--- src/rtl/dtc_vote_accum_if.sv ---
// Handshake bundle between the classifier stage, the vote accumulator and its consumer.
interface dtc_vote_accum_if #(
  parameter int unsigned OUT_W = 10,
  parameter int unsigned CNT_W = 4
);
  logic             in_valid;
  logic             in_ready;
  logic [OUT_W-1:0] inp;
  logic             flush;
  logic             out_valid;
  logic             out_ready;
  logic [OUT_W-1:0] outp;
  logic [CNT_W-1:0] out_count;

  modport master (
    output in_valid, inp, flush, out_ready,
    input  in_ready, out_valid, outp, out_count
  );

  modport slave (
    input  in_valid, inp, flush, out_ready,
    output in_ready, out_valid, outp, out_count
  );
endinterface

--- src/rtl/dtc_vote_accum.sv ---
// Windowed per-bit majority vote over classifier output vectors; one voted
// vector per full window (2**WIN_LOG2 samples) or per early flush.
module dtc_vote_accum #(
  parameter int unsigned OUT_W    = 10,
  parameter int unsigned WIN_LOG2 = 3,
  parameter int unsigned CNT_W    = WIN_LOG2 + 1
) (
  input logic              clk,
  input logic              rst,
  dtc_vote_accum_if.slave  bus
);

  localparam int unsigned WIN = 1 << WIN_LOG2;

  typedef enum logic {ACCUM, EMIT} state_t;

  state_t           state_q, state_d;
  logic [CNT_W-1:0] cnt_q [OUT_W];
  logic [CNT_W-1:0] cnt_d [OUT_W];
  logic [CNT_W-1:0] cnt_acc [OUT_W];
  logic [CNT_W-1:0] n_q, n_d, n_acc;
  logic [OUT_W-1:0] outp_q, outp_d;
  logic [CNT_W-1:0] out_count_q, out_count_d;
  logic             in_ready_q, in_ready_d;
  logic             out_valid_q, out_valid_d;
  logic             accept;

  // Next-state, counter update and vote decision.
  always_comb begin
    state_d     = state_q;
    cnt_d       = cnt_q;
    n_d         = n_q;
    outp_d      = outp_q;
    out_count_d = out_count_q;

    accept = bus.in_valid & in_ready_q;
    for (int i = 0; i < int'(OUT_W); i++) begin
      cnt_acc[i] = cnt_q[i] + CNT_W'(accept & bus.inp[i]);
    end
    n_acc = n_q + CNT_W'(accept);

    case (state_q)
      ACCUM: begin
        cnt_d = cnt_acc;
        n_d   = n_acc;
        if ((accept && (n_acc == CNT_W'(WIN))) || (bus.flush && (n_acc != '0))) begin
          state_d = EMIT;
          // Strict majority: ties vote 0; one extra bit so 2*cnt cannot wrap.
          for (int i = 0; i < int'(OUT_W); i++) begin
            outp_d[i] = {cnt_acc[i], 1'b0} > {1'b0, n_acc};
          end
          out_count_d = n_acc;
        end
      end
      EMIT: begin
        if (bus.out_ready) begin
          state_d = ACCUM;
          n_d     = '0;
          for (int i = 0; i < int'(OUT_W); i++) begin
            cnt_d[i] = '0;
          end
        end
      end
      default: state_d = ACCUM;
    endcase

    in_ready_d  = (state_d == ACCUM);
    out_valid_d = (state_d == EMIT);
  end

  always_ff @(posedge clk) begin
    if (rst) begin
      state_q     <= ACCUM;
      n_q         <= '0;
      outp_q      <= '0;
      out_count_q <= '0;
      in_ready_q  <= 1'b0;
      out_valid_q <= 1'b0;
      for (int i = 0; i < int'(OUT_W); i++) begin
        cnt_q[i] <= '0;
      end
    end else begin
      state_q     <= state_d;
      n_q         <= n_d;
      outp_q      <= outp_d;
      out_count_q <= out_count_d;
      in_ready_q  <= in_ready_d;
      out_valid_q <= out_valid_d;
      for (int i = 0; i < int'(OUT_W); i++) begin
        cnt_q[i] <= cnt_d[i];
      end
    end
  end

  assign bus.in_ready  = in_ready_q;
  assign bus.out_valid = out_valid_q;
  assign bus.outp      = outp_q;
  assign bus.out_count = out_count_q;

endmodule

--- src/flat_wrapper.sv ---
// flat-port wrapper written by rule: the top's interface ports become plain ports
module dtc_vote_accum_flat 
#(
  parameter int unsigned OUT_W    = 10,
  parameter int unsigned WIN_LOG2 = 3,
  parameter int unsigned CNT_W    = WIN_LOG2 + 1
)
  (clk, rst, bus_in_valid, bus_inp, bus_flush, bus_out_ready, bus_in_ready, bus_out_valid, bus_outp, bus_out_count);
  dtc_vote_accum_if #(.OUT_W(OUT_W), .CNT_W(CNT_W)) bus_i ();
  input logic clk;
  input logic rst;
  input wire logic [$bits(bus_i.in_valid)-1:0] bus_in_valid;
  input wire logic [$bits(bus_i.inp)-1:0] bus_inp;
  input wire logic [$bits(bus_i.flush)-1:0] bus_flush;
  input wire logic [$bits(bus_i.out_ready)-1:0] bus_out_ready;
  output wire logic [$bits(bus_i.in_ready)-1:0] bus_in_ready;
  output wire logic [$bits(bus_i.out_valid)-1:0] bus_out_valid;
  output wire logic [$bits(bus_i.outp)-1:0] bus_outp;
  output wire logic [$bits(bus_i.out_count)-1:0] bus_out_count;
  assign bus_i.in_valid = bus_in_valid;
  assign bus_i.inp = bus_inp;
  assign bus_i.flush = bus_flush;
  assign bus_i.out_ready = bus_out_ready;
  assign bus_in_ready = bus_i.in_ready;
  assign bus_out_valid = bus_i.out_valid;
  assign bus_outp = bus_i.outp;
  assign bus_out_count = bus_i.out_count;
  dtc_vote_accum #(.OUT_W(OUT_W), .WIN_LOG2(WIN_LOG2), .CNT_W(CNT_W)) u_core (.clk(clk), .rst(rst), .bus(bus_i));
endmodule
--- config.mk ---
export PLATFORM = asap7
export DESIGN_NAME = dtc_vote_accum_flat
export DESIGN_NICKNAME = d
export VERILOG_FILES = /design/src/rtl/dtc_vote_accum_if.sv /design/src/rtl/dtc_vote_accum.sv /design/src/flat_wrapper.sv
export SDC_FILE = /design/constraint.sdc
export NUM_CORES = 1
export LEC_CHECK = 0
export BUFFER_PORTS_ARGS = -buffer_cell BUFx4_ASAP7_75t_R
export CORE_MARGIN = 1
export CORE_UTILIZATION = 65
export CORNER = BC
export DETAILED_ROUTE_END_ITERATION = 8
export PLACE_DENSITY = 0.86
export SETUP_SLACK_MARGIN = 40.0
export SKIP_LAST_GASP = 1
export SLEW_MARGIN = 20
export SYNTH_ARGS = -nofsm -noshare
export SYNTH_HDL_FRONTEND = slang
export SYNTH_SLANG_ARGS = --single-unit
--- constraint.sdc ---
# times in ps, capacitances in fF
create_clock -name clk -period 330 [get_ports clk]
set_input_delay 33 -clock clk [delete_from_list [all_inputs] [get_ports clk]]
set_output_delay 33 -clock clk [all_outputs]
set_load 2 [all_outputs]
* Yosys cells after proc, flatten, opt, wreduce, memory -nomap -nowiden
Index checks and enable logic that the tools add are counted.
** Operators by class
- Bitwise logic cells :: 13
- Reductions and logical operators :: 5
- $lt $le $gt $ge :: 10
- Muxes and demuxes :: 7
- Eq/ne operators :: 2
- Add/subtract/negate cells :: 11
** Operators by type and width (number)
- $pmux W40 S2 :: 1
- $gt A5 B4 Y1 :: 10
- $add A4 B4 Y4 :: 10
- $mux W40 :: 1
- $and A1 B1 Y1 :: 11
- $pmux W4 S2 :: 1
- $add A4 B1 Y4 :: 1
- $eq A4 B4 Y1 const B :: 1
- $mux W4 :: 1
- $reduce_bool A4 Y1 :: 1
- $logic_and A1 B1 Y1 :: 2
- $mux W1 :: 2
- $ne A2 B2 Y1 const B :: 1
- $not A1 Y1 :: 2
- $pmux W1 S2 :: 1
- $reduce_and A2 Y1 :: 1
- $logic_or A1 B1 Y1 :: 1
** Storage, ports and cells
- Input bits :: 15
- Register bits :: 60
- Word-level logic and storage cells :: 63

* Depth between registers and ports, before layout
Gate-level depths: netlist (run 1).
- Depth after elaboration :: 8
- Mapped depth :: 9
- Gate-level depth less buffers :: 6

* Worst setup path before layout (run 1)
Ideal clock, no wire load.
- Path type :: reg2reg
- From :: reg u_core.n_q[2]
- To :: reg u_core.outp_q[0] (netlist: u_core.bus.outp[0])
- Library setup time :: 14.5 ps
- Clock period less this slack :: 203.6 ps
- Path slack :: 126.4 ps
- Buffers on the path :: 2
- Cell stages (with the launch flop) :: 9
- Arrival :: 189.2 ps
- Data required time :: 315.5 ps
- Cell sequence :: DFFHQNx1 -> BUFx6f -> NOR3x2 -> AND3x1 -> XNOR2x2 -> BUFx6f -> OA211x2 -> OA33x2 -> OAI21x1
** Between the ends
- Cells in the longest elaborated chain, start to end :: 5
** RTL lines
- from (decl) :: RTL line dtc_vote_accum.sv:21 : logic [CNT_W-1:0] n_q, n_d, n_acc;
- from (signal assigned) :: RTL line dtc_vote_accum.sv:84 : n_q <= n_d;
- $add A4 B1 Y4 * :: RTL line dtc_vote_accum.sv:40 : n_acc = n_q + CNT_W'(accept);
- $eq A4 B4 Y1 or $reduce_bool A4 Y1 (tied branches) :: RTL line dtc_vote_accum.sv:46 : if ((accept && (n_acc == CNT_W'(WIN))) || (bus.flush && (n_acc != '0))) begin
- $logic_and A1 B1 Y1 :: RTL line dtc_vote_accum.sv:46
- $logic_or A1 B1 Y1 :: RTL line dtc_vote_accum.sv:46
- $reduce_and A2 Y1 (no line)
- to (signal assigned) :: RTL line dtc_vote_accum.sv:85 : outp_q <= outp_d;
- to (decl) :: RTL line dtc_vote_accum.sv:22 : logic [OUT_W-1:0] outp_q, outp_d;
Mark *: on every way between the ends. The rest lies on a longest branch, timed or not.
A chain may end at the register's enable or synchronous reset.

* Worst setup path after layout (run 1)
- From :: reg u_core.in_ready_q (netlist: u_core.bus.in_ready)
- To :: reg u_core.outp_q[1] (netlist: u_core.bus.outp[1])
** Between the ends
- Cells in the longest elaborated chain, start to end :: 6
** RTL lines
- from (decl) :: RTL line dtc_vote_accum.sv:24 : logic in_ready_q, in_ready_d;
- from (signal assigned) :: RTL line dtc_vote_accum.sv:87 : in_ready_q <= in_ready_d;
- $and A1 B1 Y1 * :: RTL line dtc_vote_accum.sv:36 : accept = bus.in_valid & in_ready_q;
- branches (longest 5 deep; another with $gt A5 B4 Y1)
Mark *: on every way between the ends.

==> results of run 1 <==
[cell type report]
class / count / area share (%)
multi-input combinational: 353 / 59.7
tap: 72 / 3.10
clock buffer: 15 / 2.22
sequential: 60 / 25.9
inverter: 57 / 3.77
timing repair buffer: 36 / 5.30
[layer usage]
| layer | up-vias | share of wire [%] | track usage [%] |
|---|---|---|---|
| M1 | 1827 | - | - |
| M2 | 2551 | 35 | 25.1 |
| M3 | 349 | 50 | 22.4 |
| M4 | 40 | 12 | 2.76 |
| M5 | 0 | 2.6 | 3.34 |
| M6 | 0 | 0 | 0 |
| M7 | - | 0 | 0 |
[flip-flops by register name, summed over array words and instances, names as in the netlist]
name                  flops
u_core.cnt_q             40
u_core.bus.outp          10
u_core.bus.out_count      4
u_core.n_q                4
u_core.bus.in_ready       1
u_core.state_q            1
[how the worst max path moves through the flow]
stage                              startpoint                         endpoint  slack (ps)  cells after the start
6_report       u_core.bus.in_ready$_SDFF_PP0_  u_core.bus.outp[1]$_SDFFE_PP0P_          54                      7
5_1_grt        u_core.bus.in_ready$_SDFF_PP0_  u_core.bus.outp[1]$_SDFFE_PP0P_          48                      7
4_1_cts        u_core.bus.in_ready$_SDFF_PP0_  u_core.bus.outp[1]$_SDFFE_PP0P_          59                      7
3_5_place_dp   u_core.bus.in_ready$_SDFF_PP0_  u_core.bus.outp[1]$_SDFFE_PP0P_          63                      7
3_3_place_gp   u_core.bus.in_ready$_SDFF_PP0_  u_core.bus.outp[1]$_SDFFE_PP0P_          65                      7
2_1_floorplan      u_core.n_q[2]$_SDFFE_PP0P_  u_core.bus.outp[0]$_SDFFE_PP0P_         126                      8
[metrics by stage]
step | util, % | setup slack [ps]
4_1_cts | 70.4 | 58.7
6_report | 70.4 | 54.1
3_5_place_dp | 68.9 | 62.9
5_1_grt | 70.4 | 48.2
3_3_place_gp | 68.9 | 65.2
2_1_floorplan | - | 126
[logic make-up after synthesis]
kind of cell    Yosys count  share of synthesized area (%)
compound gates          142                           27.8
fa+ha+maj                 7                           1.43
flops                    60                           27.3
xor+xnor                 38                           9.53
buf+inv                  97                           9.62
simple gates            166                           24.3
[cell usage in the layout, fill, tap and decap left out, drive strengths merged]
cell / instances
AO21: 7
OR4: 1
OAI22: 1
OAI21: 9
NOR3: 4
AO221: 9
BUF: 51
OR3: 53
XNOR2: 36
OR5: 7
OA21: 54
AO31: 1
OR2: 1
AO32: 10
AND2: 11
MAJ: 7
AND4: 24
AOI22: 1
AOI221: 8
AND3: 13
OA31: 4
OA211: 10
AO22: 1
DFFHQN: 60
INV: 57
AOI21: 15
AO211: 1
AOI211: 8
XOR2: 2
NOR2: 40
NAND2: 12
OA33: 3
[power breakdown]
part           leakage (nW)  switching (mW)  internal, mW
clock network          1.11           0.100        0.0988
registers              9.86          0.0122         0.287
logic                  33.1          0.0745        0.0684
==> results.yml, run 1 <==
global_route:
  overflow: 0
  grt_use_total_pct: 11.0
  grt_pass1_vias: 4297
  grt_max_degree: 60
  grt_first_pass_wirelength_mm: 1.99
drt:
  wirelength_mm: 1.23
  drtPass1Iterations: 3
  ant_nets: 0
  wl_per_cell_um: 2.07
  viasPerCell: 8.04
  wl_m4_um: 149
  first_iter_violations: 136
  drt-m2-wl_um: 434
  drc: 0
  wl_m3_um: 611
  vias: 4767
sta:
  worst_pin_slew_ps: 146
  whs_ps: 20.0
  maxSlewViolCount: 0
  period_share_pct: 83.6
  period_needed_ps: 276
  relSlewSlack_pct: 54.2
  final-hold-violation-count: 0
  finalSetupViolCount: 0
  finClkSkew_ps: 3.50
  grt_setup_unrepaired: "false"
  tns_ps: 0
  max_freq_ghz: 3.63
job:
  drv_cap: 0
floorplan:
  dieWidth_um: 11.9
  die_area_um2: 142
  start_util_pct: 66.7
  ioPinCount: 31
  rows: 36
  die_height_um: 11.9
  core-area_um2: 96.1
power_and_ir_drop:
  power_density_nw_per_um2: 9480
  cellLeakagePower_nw: 44.0
  finalPower_mw: 0.641
  ir_drop_mv: 3.79
layout:
  fin_cells: 593
  drive_above_1_share_pct: 35.7
  fillers: 489
  area_delta_synth_final_pct: 5.57
  multi_input_area_um2: 40.4
  stdcell_area_um2: 67.7
  diodes: 0
  final_nets: 532
  regArea_um2: 17.5
clocking:
  cts_max_level: 3
  cts_setup_buffers: 0
  cts_sinks: 60
  worstSkewPairLatency_ps: 46
  cts_tree: "built"
  ctsRootBufferMaster: "BUFx2"
  hold_buffers: 0
  numCtsBuffers: 9
  ctsResizeCount: 0
  path_clk_slew_ps: 23
  clock_path_buffers: 2
setup_path:
  arrival_ps: 310
  timing.rr.end: "u_core.bus.outp[1]$_SDFFE_PP0P_"
  cp-end-kind: "register"
  start_kind: "register"
  worst-path-buf-inv: 2
  critPathMaxFanout: 26
  worstPathCellList: "INVx3 > BUFx3 > AND3x1 > XNOR2x2 > OA211x2 > OA33x2 > OAI21x1"
  cp.required_ps: 364
  critical_path_class: "register to register"
  reg2reg_slack_ps: 54
  critPathSlowestCell: "DFFHQNx1"
  critPathTopFamily: "compound AO/OA/AOI/OAI gates"
  r2r_start: "u_core.bus.in_ready$_SDFF_PP0_"
  r2r_cells: 7
  critPathMaxStageDelay_ps: 62
logic_synthesis:
  syn-instance-count: 510
  yosys.area.top_type: "DFFHQNx1"
  synth.area.top_cells: "DFFHQNx1, XNOR2x2, OA21x2"
  ys_seq_area_share_pct: 27.3
  synth_cell_types: 41
  synthFlopType: "DFFHQNx1"
  synth.most_common_cell: "DFFHQNx1"
  syn_nets: 525
  postSynth.asyncResetShare_pct: 0
  synth_top_area_share_pct: 27.3
  yosysWarnings: 1
  yosys_register_bits: 60
  synth_commonest_cells: "DFFHQNx1, INVx1, OA21x2"
  avgSynthCellArea_um2: 0.126
  synth_area_um2: 64.1
placement:
  io_buffers: 30
  hpwl_um: 785
  routabilityCongestion: 0.581
  place_inst: 578
  post_dp_cell_area_um2: 66.1
hold_path:
  min-delay-start: "rst"
  hp-class: "primary input to register"
  hold_depth: 2
  hold_path_end: "u_core.cnt_q[29]$_SDFFE_PP0P_"
outcome:
  status: "finished clean"
Note: power is estimated with default switching activity, not from simulation.
==> inputs of run 2 (changes only) <==
--- a/config.mk
+++ b/config.mk
@@ -5,12 +5,13 @@
 export SDC_FILE = /design/constraint.sdc
 export NUM_CORES = 1
 export LEC_CHECK = 0
+export ABC_AREA = 1
 export BUFFER_PORTS_ARGS = -buffer_cell BUFx4_ASAP7_75t_R
 export CORE_MARGIN = 1
-export CORE_UTILIZATION = 65
+export CORE_UTILIZATION = 61
 export CORNER = BC
 export DETAILED_ROUTE_END_ITERATION = 8
-export PLACE_DENSITY = 0.86
+export PLACE_DENSITY = 0.82
 export SETUP_SLACK_MARGIN = 40.0
 export SKIP_LAST_GASP = 1
 export SLEW_MARGIN = 20
==> constraint.sdc (replaced) <==
# times in ps, capacitances in fF
create_clock -name clk -period 290 [get_ports clk]
set_input_delay 29 -clock clk [delete_from_list [all_inputs] [get_ports clk]]
set_output_delay 29 -clock clk [all_outputs]
set_load 2 [all_outputs]
==> results.yml, run 2 <==
setup_path:
  worstPathCellList: "INVx2 > BUFx4"
  worst-path-buf-inv: 2
  cp-end-kind: "output port"
  critPathTopFamily: "flip-flops"
  critPathSlowestCell: "DFFHQNx1"
  cp.required_ps: 261
  arrival_ps: 211
  critPathMaxStageDelay_ps: 83
  start_kind: "register"
  critical_path_class: "register to output port"
  critPathMaxFanout: 17
sta:
  finClkSkew_ps: 3.59
  max_freq_ghz: 4.16
  grt_setup_unrepaired: "false"
  tns_ps: 0
  final-hold-violation-count: 0
  worst_pin_slew_ps: 131
  finalSetupViolCount: 0
  period_share_pct: 82.9
  relSlewSlack_pct: 59.0
  whs_ps: 5.54
  maxSlewViolCount: 0
  period_needed_ps: 240
floorplan:
  die_area_um2: 137
  dieWidth_um: 11.7
  rows: 35
  ioPinCount: 31
  start_util_pct: 63.0
  core-area_um2: 91.3
  die_height_um: 11.7
logic_synthesis:
  synth.area.top_cells: "DFFHQNx1, XOR2x2, NAND2x1"
  synth_area_um2: 57.6
  yosysWarnings: 1
  ys_seq_area_share_pct: 30.4
  syn-instance-count: 465
  postSynth.asyncResetShare_pct: 0
  yosys_register_bits: 60
  synth_commonest_cells: "NAND2x1, DFFHQNx1, NOR2x1"
  synth.most_common_cell: "NAND2x1"
  synth_cell_types: 26
  yosys.area.top_type: "DFFHQNx1"
  syn_nets: 480
  synth_top_area_share_pct: 30.4
  synthFlopType: "DFFHQNx1"
  avgSynthCellArea_um2: 0.124
clocking:
  ctsRootBufferMaster: "BUFx2"
  cts_max_level: 3
  numCtsBuffers: 9
  worstSkewPairLatency_ps: 46
  clock_path_buffers: 2
  cts_sinks: 60
  cts_tree: "built"
  path_clk_slew_ps: 24
power_and_ir_drop:
  cellLeakagePower_nw: 40.7
  ir_drop_mv: 3.53
  power_density_nw_per_um2: 11400
drt:
  drtPass1Iterations: 4
  first_iter_violations: 39
  wirelength_um: 943
  drc: 0
  ant_nets: 0
  wl_per_cell_um: 1.66
  vias: 3626
  viasPerCell: 6.38
job:
  drv_cap: 0
placement:
  routabilityCongestion: 0.544
  hpwl_um: 641
  io_buffers: 30
layout:
  drive_above_1_share_pct: 32.9
  largest-register: "u_core.cnt_q"
  layout_common_cells: "NAND2x1, DFFHQNx1, NOR2x1"
  diodes: 0
  final_nets: 508
  layout_commonest_cell: "NAND2x1"
  area_delta_synth_final_pct: 9.52
  largest_reg_flops: 40
global_route:
  grt_use_total_pct: 8.80
  grt_max_degree: 57
  overflow: 0
  grt_pass1_vias: 3533
  grt_first_pass_wirelength_mm: 1.58
outcome:
  status: "finished clean"
hold_path:
  hp-class: "primary input to register"
run 2: layout make-up:
class / count / area (µm²)
fillers: 487 / 28.3
clock buffers: 13 / 1.20
inverters: 54 / 2.46
flip-flops and latches: 60 / 17.5
repair buffers: 40 / 3.98
well taps: 70 / 2.04
clock inverters: 3 / 0.219
multi-input cells: 328 / 35.7
run 2: logic make-up (layout without fill, tap and decap cells):
group | Yosys count | in the layout | share of synthesized area [%]
buf+inv | 77 | 110 | 7.67
xor+xnor | 44 | 44 | 12.3
flops | 60 | 60 | 30.4
compound gates | 90 | 90 | 18.5
simple gates | 194 | 194 | 31.1
run 2: metrics by stage:
step	utilization [%]	power (mW)	instances	setup slack, ps	cell area [µm²]
2_1_floorplan	-	0.491	465	77.4	57.6
3_3_place_gp	67.2	0.517	549	49.5	61.4
3_5_place_dp	67.2	0.519	549	44.6	61.4
4_1_cts	68.8	0.719	566	43.4	62.9
5_1_grt	69.0	0.740	568	43.7	63.1
6_report	69.0	0.721	568	49.7	63.1
run 2: tightest hold or removal path, delay by kind of cell:
kind,cells,cell delay (ps)
compound gates,1,6
buf+inv,2,29
run 2: power by group:
group / internal (mW) / switching [mW]
clock: 0.0905 / 0.122
sequential: 0.330 / 0.0166
combinational: 0.0720 / 0.0904
run 2: repair_timing:
action	CTS	global route
pin swaps	0	1
hold buffers	1	0
setup buffers	0	2
gates resized for setup	1	0
gates cloned	0	0
hold endpoints to repair	4	0
endpoints found under the setup margin	1	12
run 2: final timing paths:
check	slack (ps)	cells after the start	start	to
worst max-delay path	50	2	u_core.state_q$_SDFF_PP0_	bus_out_valid
worst min-delay path	6	3	rst	u_core.bus.out_count[0]$_SDFFE_PP0P_
worst max register to register	58	10	u_core.bus.in_ready$_SDFF_PP0_	u_core.bus.outp[3]$_SDFFE_PP0P_
worst min register to register	48	3	u_core.bus.outp[7]$_SDFFE_PP0P_	u_core.bus.outp[7]$_SDFFE_PP0P_
run 2: routing by layer:
metal	wire length [µm]	share of wire, %	global-route usage [%]
M2	413	44	20.6
M3	441	47	17.5
M4	69	7.3	2.18
M5	18	1.9	2.47
M6	0	0	0
M7	0	0	0
==> inputs of run 3 (changes only) <==
--- a/config.mk
+++ b/config.mk
@@ -8,10 +8,10 @@
 export ABC_AREA = 1
 export BUFFER_PORTS_ARGS = -buffer_cell BUFx4_ASAP7_75t_R
 export CORE_MARGIN = 1
-export CORE_UTILIZATION = 61
+export CORE_UTILIZATION = 55
 export CORNER = BC
 export DETAILED_ROUTE_END_ITERATION = 8
-export PLACE_DENSITY = 0.82
+export PLACE_DENSITY = 0.78
 export SETUP_SLACK_MARGIN = 40.0
 export SKIP_LAST_GASP = 1
 export SLEW_MARGIN = 20
==> constraint.sdc (replaced) <==
# times in ps, capacitances in fF
create_clock -name clk -period 210 [get_ports clk]
set_input_delay 21 -clock clk [delete_from_list [all_inputs] [get_ports clk]]
set_output_delay 21 -clock clk [all_outputs]
set_load 2 [all_outputs]
==> results.yml, run 3 (synthesis results as in run 2) <==
floorplan:
  dieWidth_um: 12.2
  core-area_um2: 101
  rows: 37
  start_util_pct: 56.8
  die_area_um2: 150
  ioPinCount: 31
  die_height_um: 12.2
sta:
  period_needed_ps: 208
  max_freq_ghz: 4.82
  whs_ps: 8.86
  period_share_pct: 98.9
  worst_pin_slew_ps: 63.1
  maxSlewViolCount: 0
  finalSetupViolCount: 0
  final-hold-violation-count: 0
  finClkSkew_ps: 4.01
  relSlewSlack_pct: 80.3
  grt_setup_unrepaired: "true"
  tns_ps: 0
clocking:
  cts_tree: "built"
  clock_path_buffers: 2
  cts_sinks: 60
  cts_max_level: 3
  numCtsBuffers: 9
  worstSkewPairLatency_ps: 47
  ctsRootBufferMaster: "BUFx2"
  path_clk_slew_ps: 25
layout:
  largest-register: "u_core.cnt_q"
  area_delta_synth_final_pct: 15.2
  multi_input_area_um2: 35.8
  diodes: 0
  layout_common_cells: "NAND2x1, NOR2x1, DFFHQNx1"
  layout_commonest_cell: "NAND2x1"
  drive_above_1_share_pct: 37.0
  largest_reg_flops: 40
  regArea_um2: 17.5
  fillers: 535
  final_nets: 531
power_and_ir_drop:
  finalPower_mw: 1.08
  switchingPower_mw: 0.327
  power.share.switching_pct: 30.4
  clockPowerShare_pct: 32.2
  seqPwrFrac_pct: 44.2
  ir_drop_mv: 6.04
  intPower_mw: 0.749
  power_density_nw_per_um2: 16200
  p_comb_share_pct: 23.6
  cellLeakagePower_nw: 44.9
drt:
  wirelength_mm: 1.01
  first_iter_violations: 44
  vias: 3796
  drtPass1Iterations: 3
  viasPerCell: 6.38
  wl_per_cell_um: 1.70
  ant_nets: 0
  drc: 0
global_route:
  grt_use_total_pct: 8.78
  grt_max_degree: 29
  overflow: 0
  grt_first_pass_wirelength_mm: 1.67
  grt_pass1_vias: 3617
setup_path:
  timing.rr.end: "u_core.bus.out_count[3]$_SDFFE_PP0P_"
  critPathMaxFanout: 5
  critPathSlowestCell: "DFFHQNx2"
  r2r_cells: 9
  worstPathCellList: "BUFx3 > NOR3x2 > NAND3x2 > XOR2x2 > NOR2x2 > NOR2x2 > BUFx3 > NAND2x1 > AOI21x1"
  cp.required_ps: 248
  reg2reg_slack_ps: 2
  worst-path-buf-inv: 2
  arrival_ps: 246
  r2r_start: "u_core.bus.in_ready$_SDFF_PP0_"
  critPathMaxStageDelay_ps: 46
  critPathTopFamily: "simple AND/OR/NAND/NOR gates"
  start_kind: "register"
  cp-end-kind: "register"
  critical_path_class: "register to register"
hold_path:
  hold_path_end: "u_core.bus.out_count[0]$_SDFFE_PP0P_"
  hp-class: "primary input to register"
  hold_depth: 4
  min-delay-start: "rst"
placement:
  io_buffers: 30
  routabilityCongestion: 0.555
  hpwl_um: 705
job:
  drv_cap: 0
outcome:
  status: "finished clean"
[run 3: worst min-delay path: stages]
cell     delay [ps]
BUFx2            10
BUFx2            12
BUFx4            19
AOI21x1           6
[run 3: how the worst max path moves through the flow]
stage | from | end | slack (ps) | cells past startpoint
finish | u_core.bus.in_ready$_SDFF_PP0_ | u_core.bus.out_count[3]$_SDFFE_PP0P_ | 2 | 9
global route | u_core.bus.in_ready$_SDFF_PP0_ | u_core.bus.out_count[3]$_SDFFE_PP0P_ | -7 | 9
CTS | u_core.bus.in_ready$_SDFF_PP0_ | u_core.bus.outp[6]$_SDFFE_PP0P_ | 4 | 10
detailed placement | bus_in_valid | u_core.bus.outp[6]$_SDFFE_PP0P_ | 0.9 | 12
global placement | bus_in_valid | u_core.bus.outp[1]$_SDFFE_PP0P_ | 3 | 12
floorplan | u_core.bus.in_ready$_SDFF_PP0_ | u_core.bus.out_count[3]$_SDFFE_PP0P_ | 3 | 9
[run 3: repair_timing]
item / CTS / global route
endpoints found under the setup margin: 54 / 58
cloned: 1 / 0
resized for setup: 6 / 10
hold buffers: 2 / 0
hold endpoints to repair: 4 / 0
setup buffers: 1 / 5
pin swaps: 0 / 0
[run 3: area by class of cell]
class	count	area share (%)
sequential	60	26.4
multi-input combinational	328	54.0
timing repair buffer	63	9.94
tap	74	3.25
clock inverter	2	0.220
inverter	54	3.80
clock buffer	14	2.33
[run 3: power groups by stage]
stage	logic [mW]	clock network, mW	registers [mW]
after floorplan	0.189	0	0.491
after global placement	0.238	0	0.494
after detailed placement	0.239	0	0.494
after CTS	0.245	0.346	0.477
after global routing	0.265	0.362	0.477
final	0.253	0.347	0.475
[run 3: per-layer routing]
layer  track usage [%]  wire length [µm]  vias to the layer above
M7                   0                 0                        -
M6                   0                 0                        0
M5                3.23                28                        0
M4                1.87                80                       26
M3                18.0               504                      166
M2                19.5               398                     2052
M1                   -                 -                     1552
[run 3: metrics by stage]
stage	worst slack (ps)	utilization [%]	instances	area [µm²]
after floorplan	2.58	-	465	57.9
after global placement	3.41	62.5	570	63.4
after detailed placement	0.946	62.5	570	63.4
after CTS	3.85	64.6	590	65.6
after global routing	-6.67	65.4	595	66.3
final	2.36	65.4	595	66.3
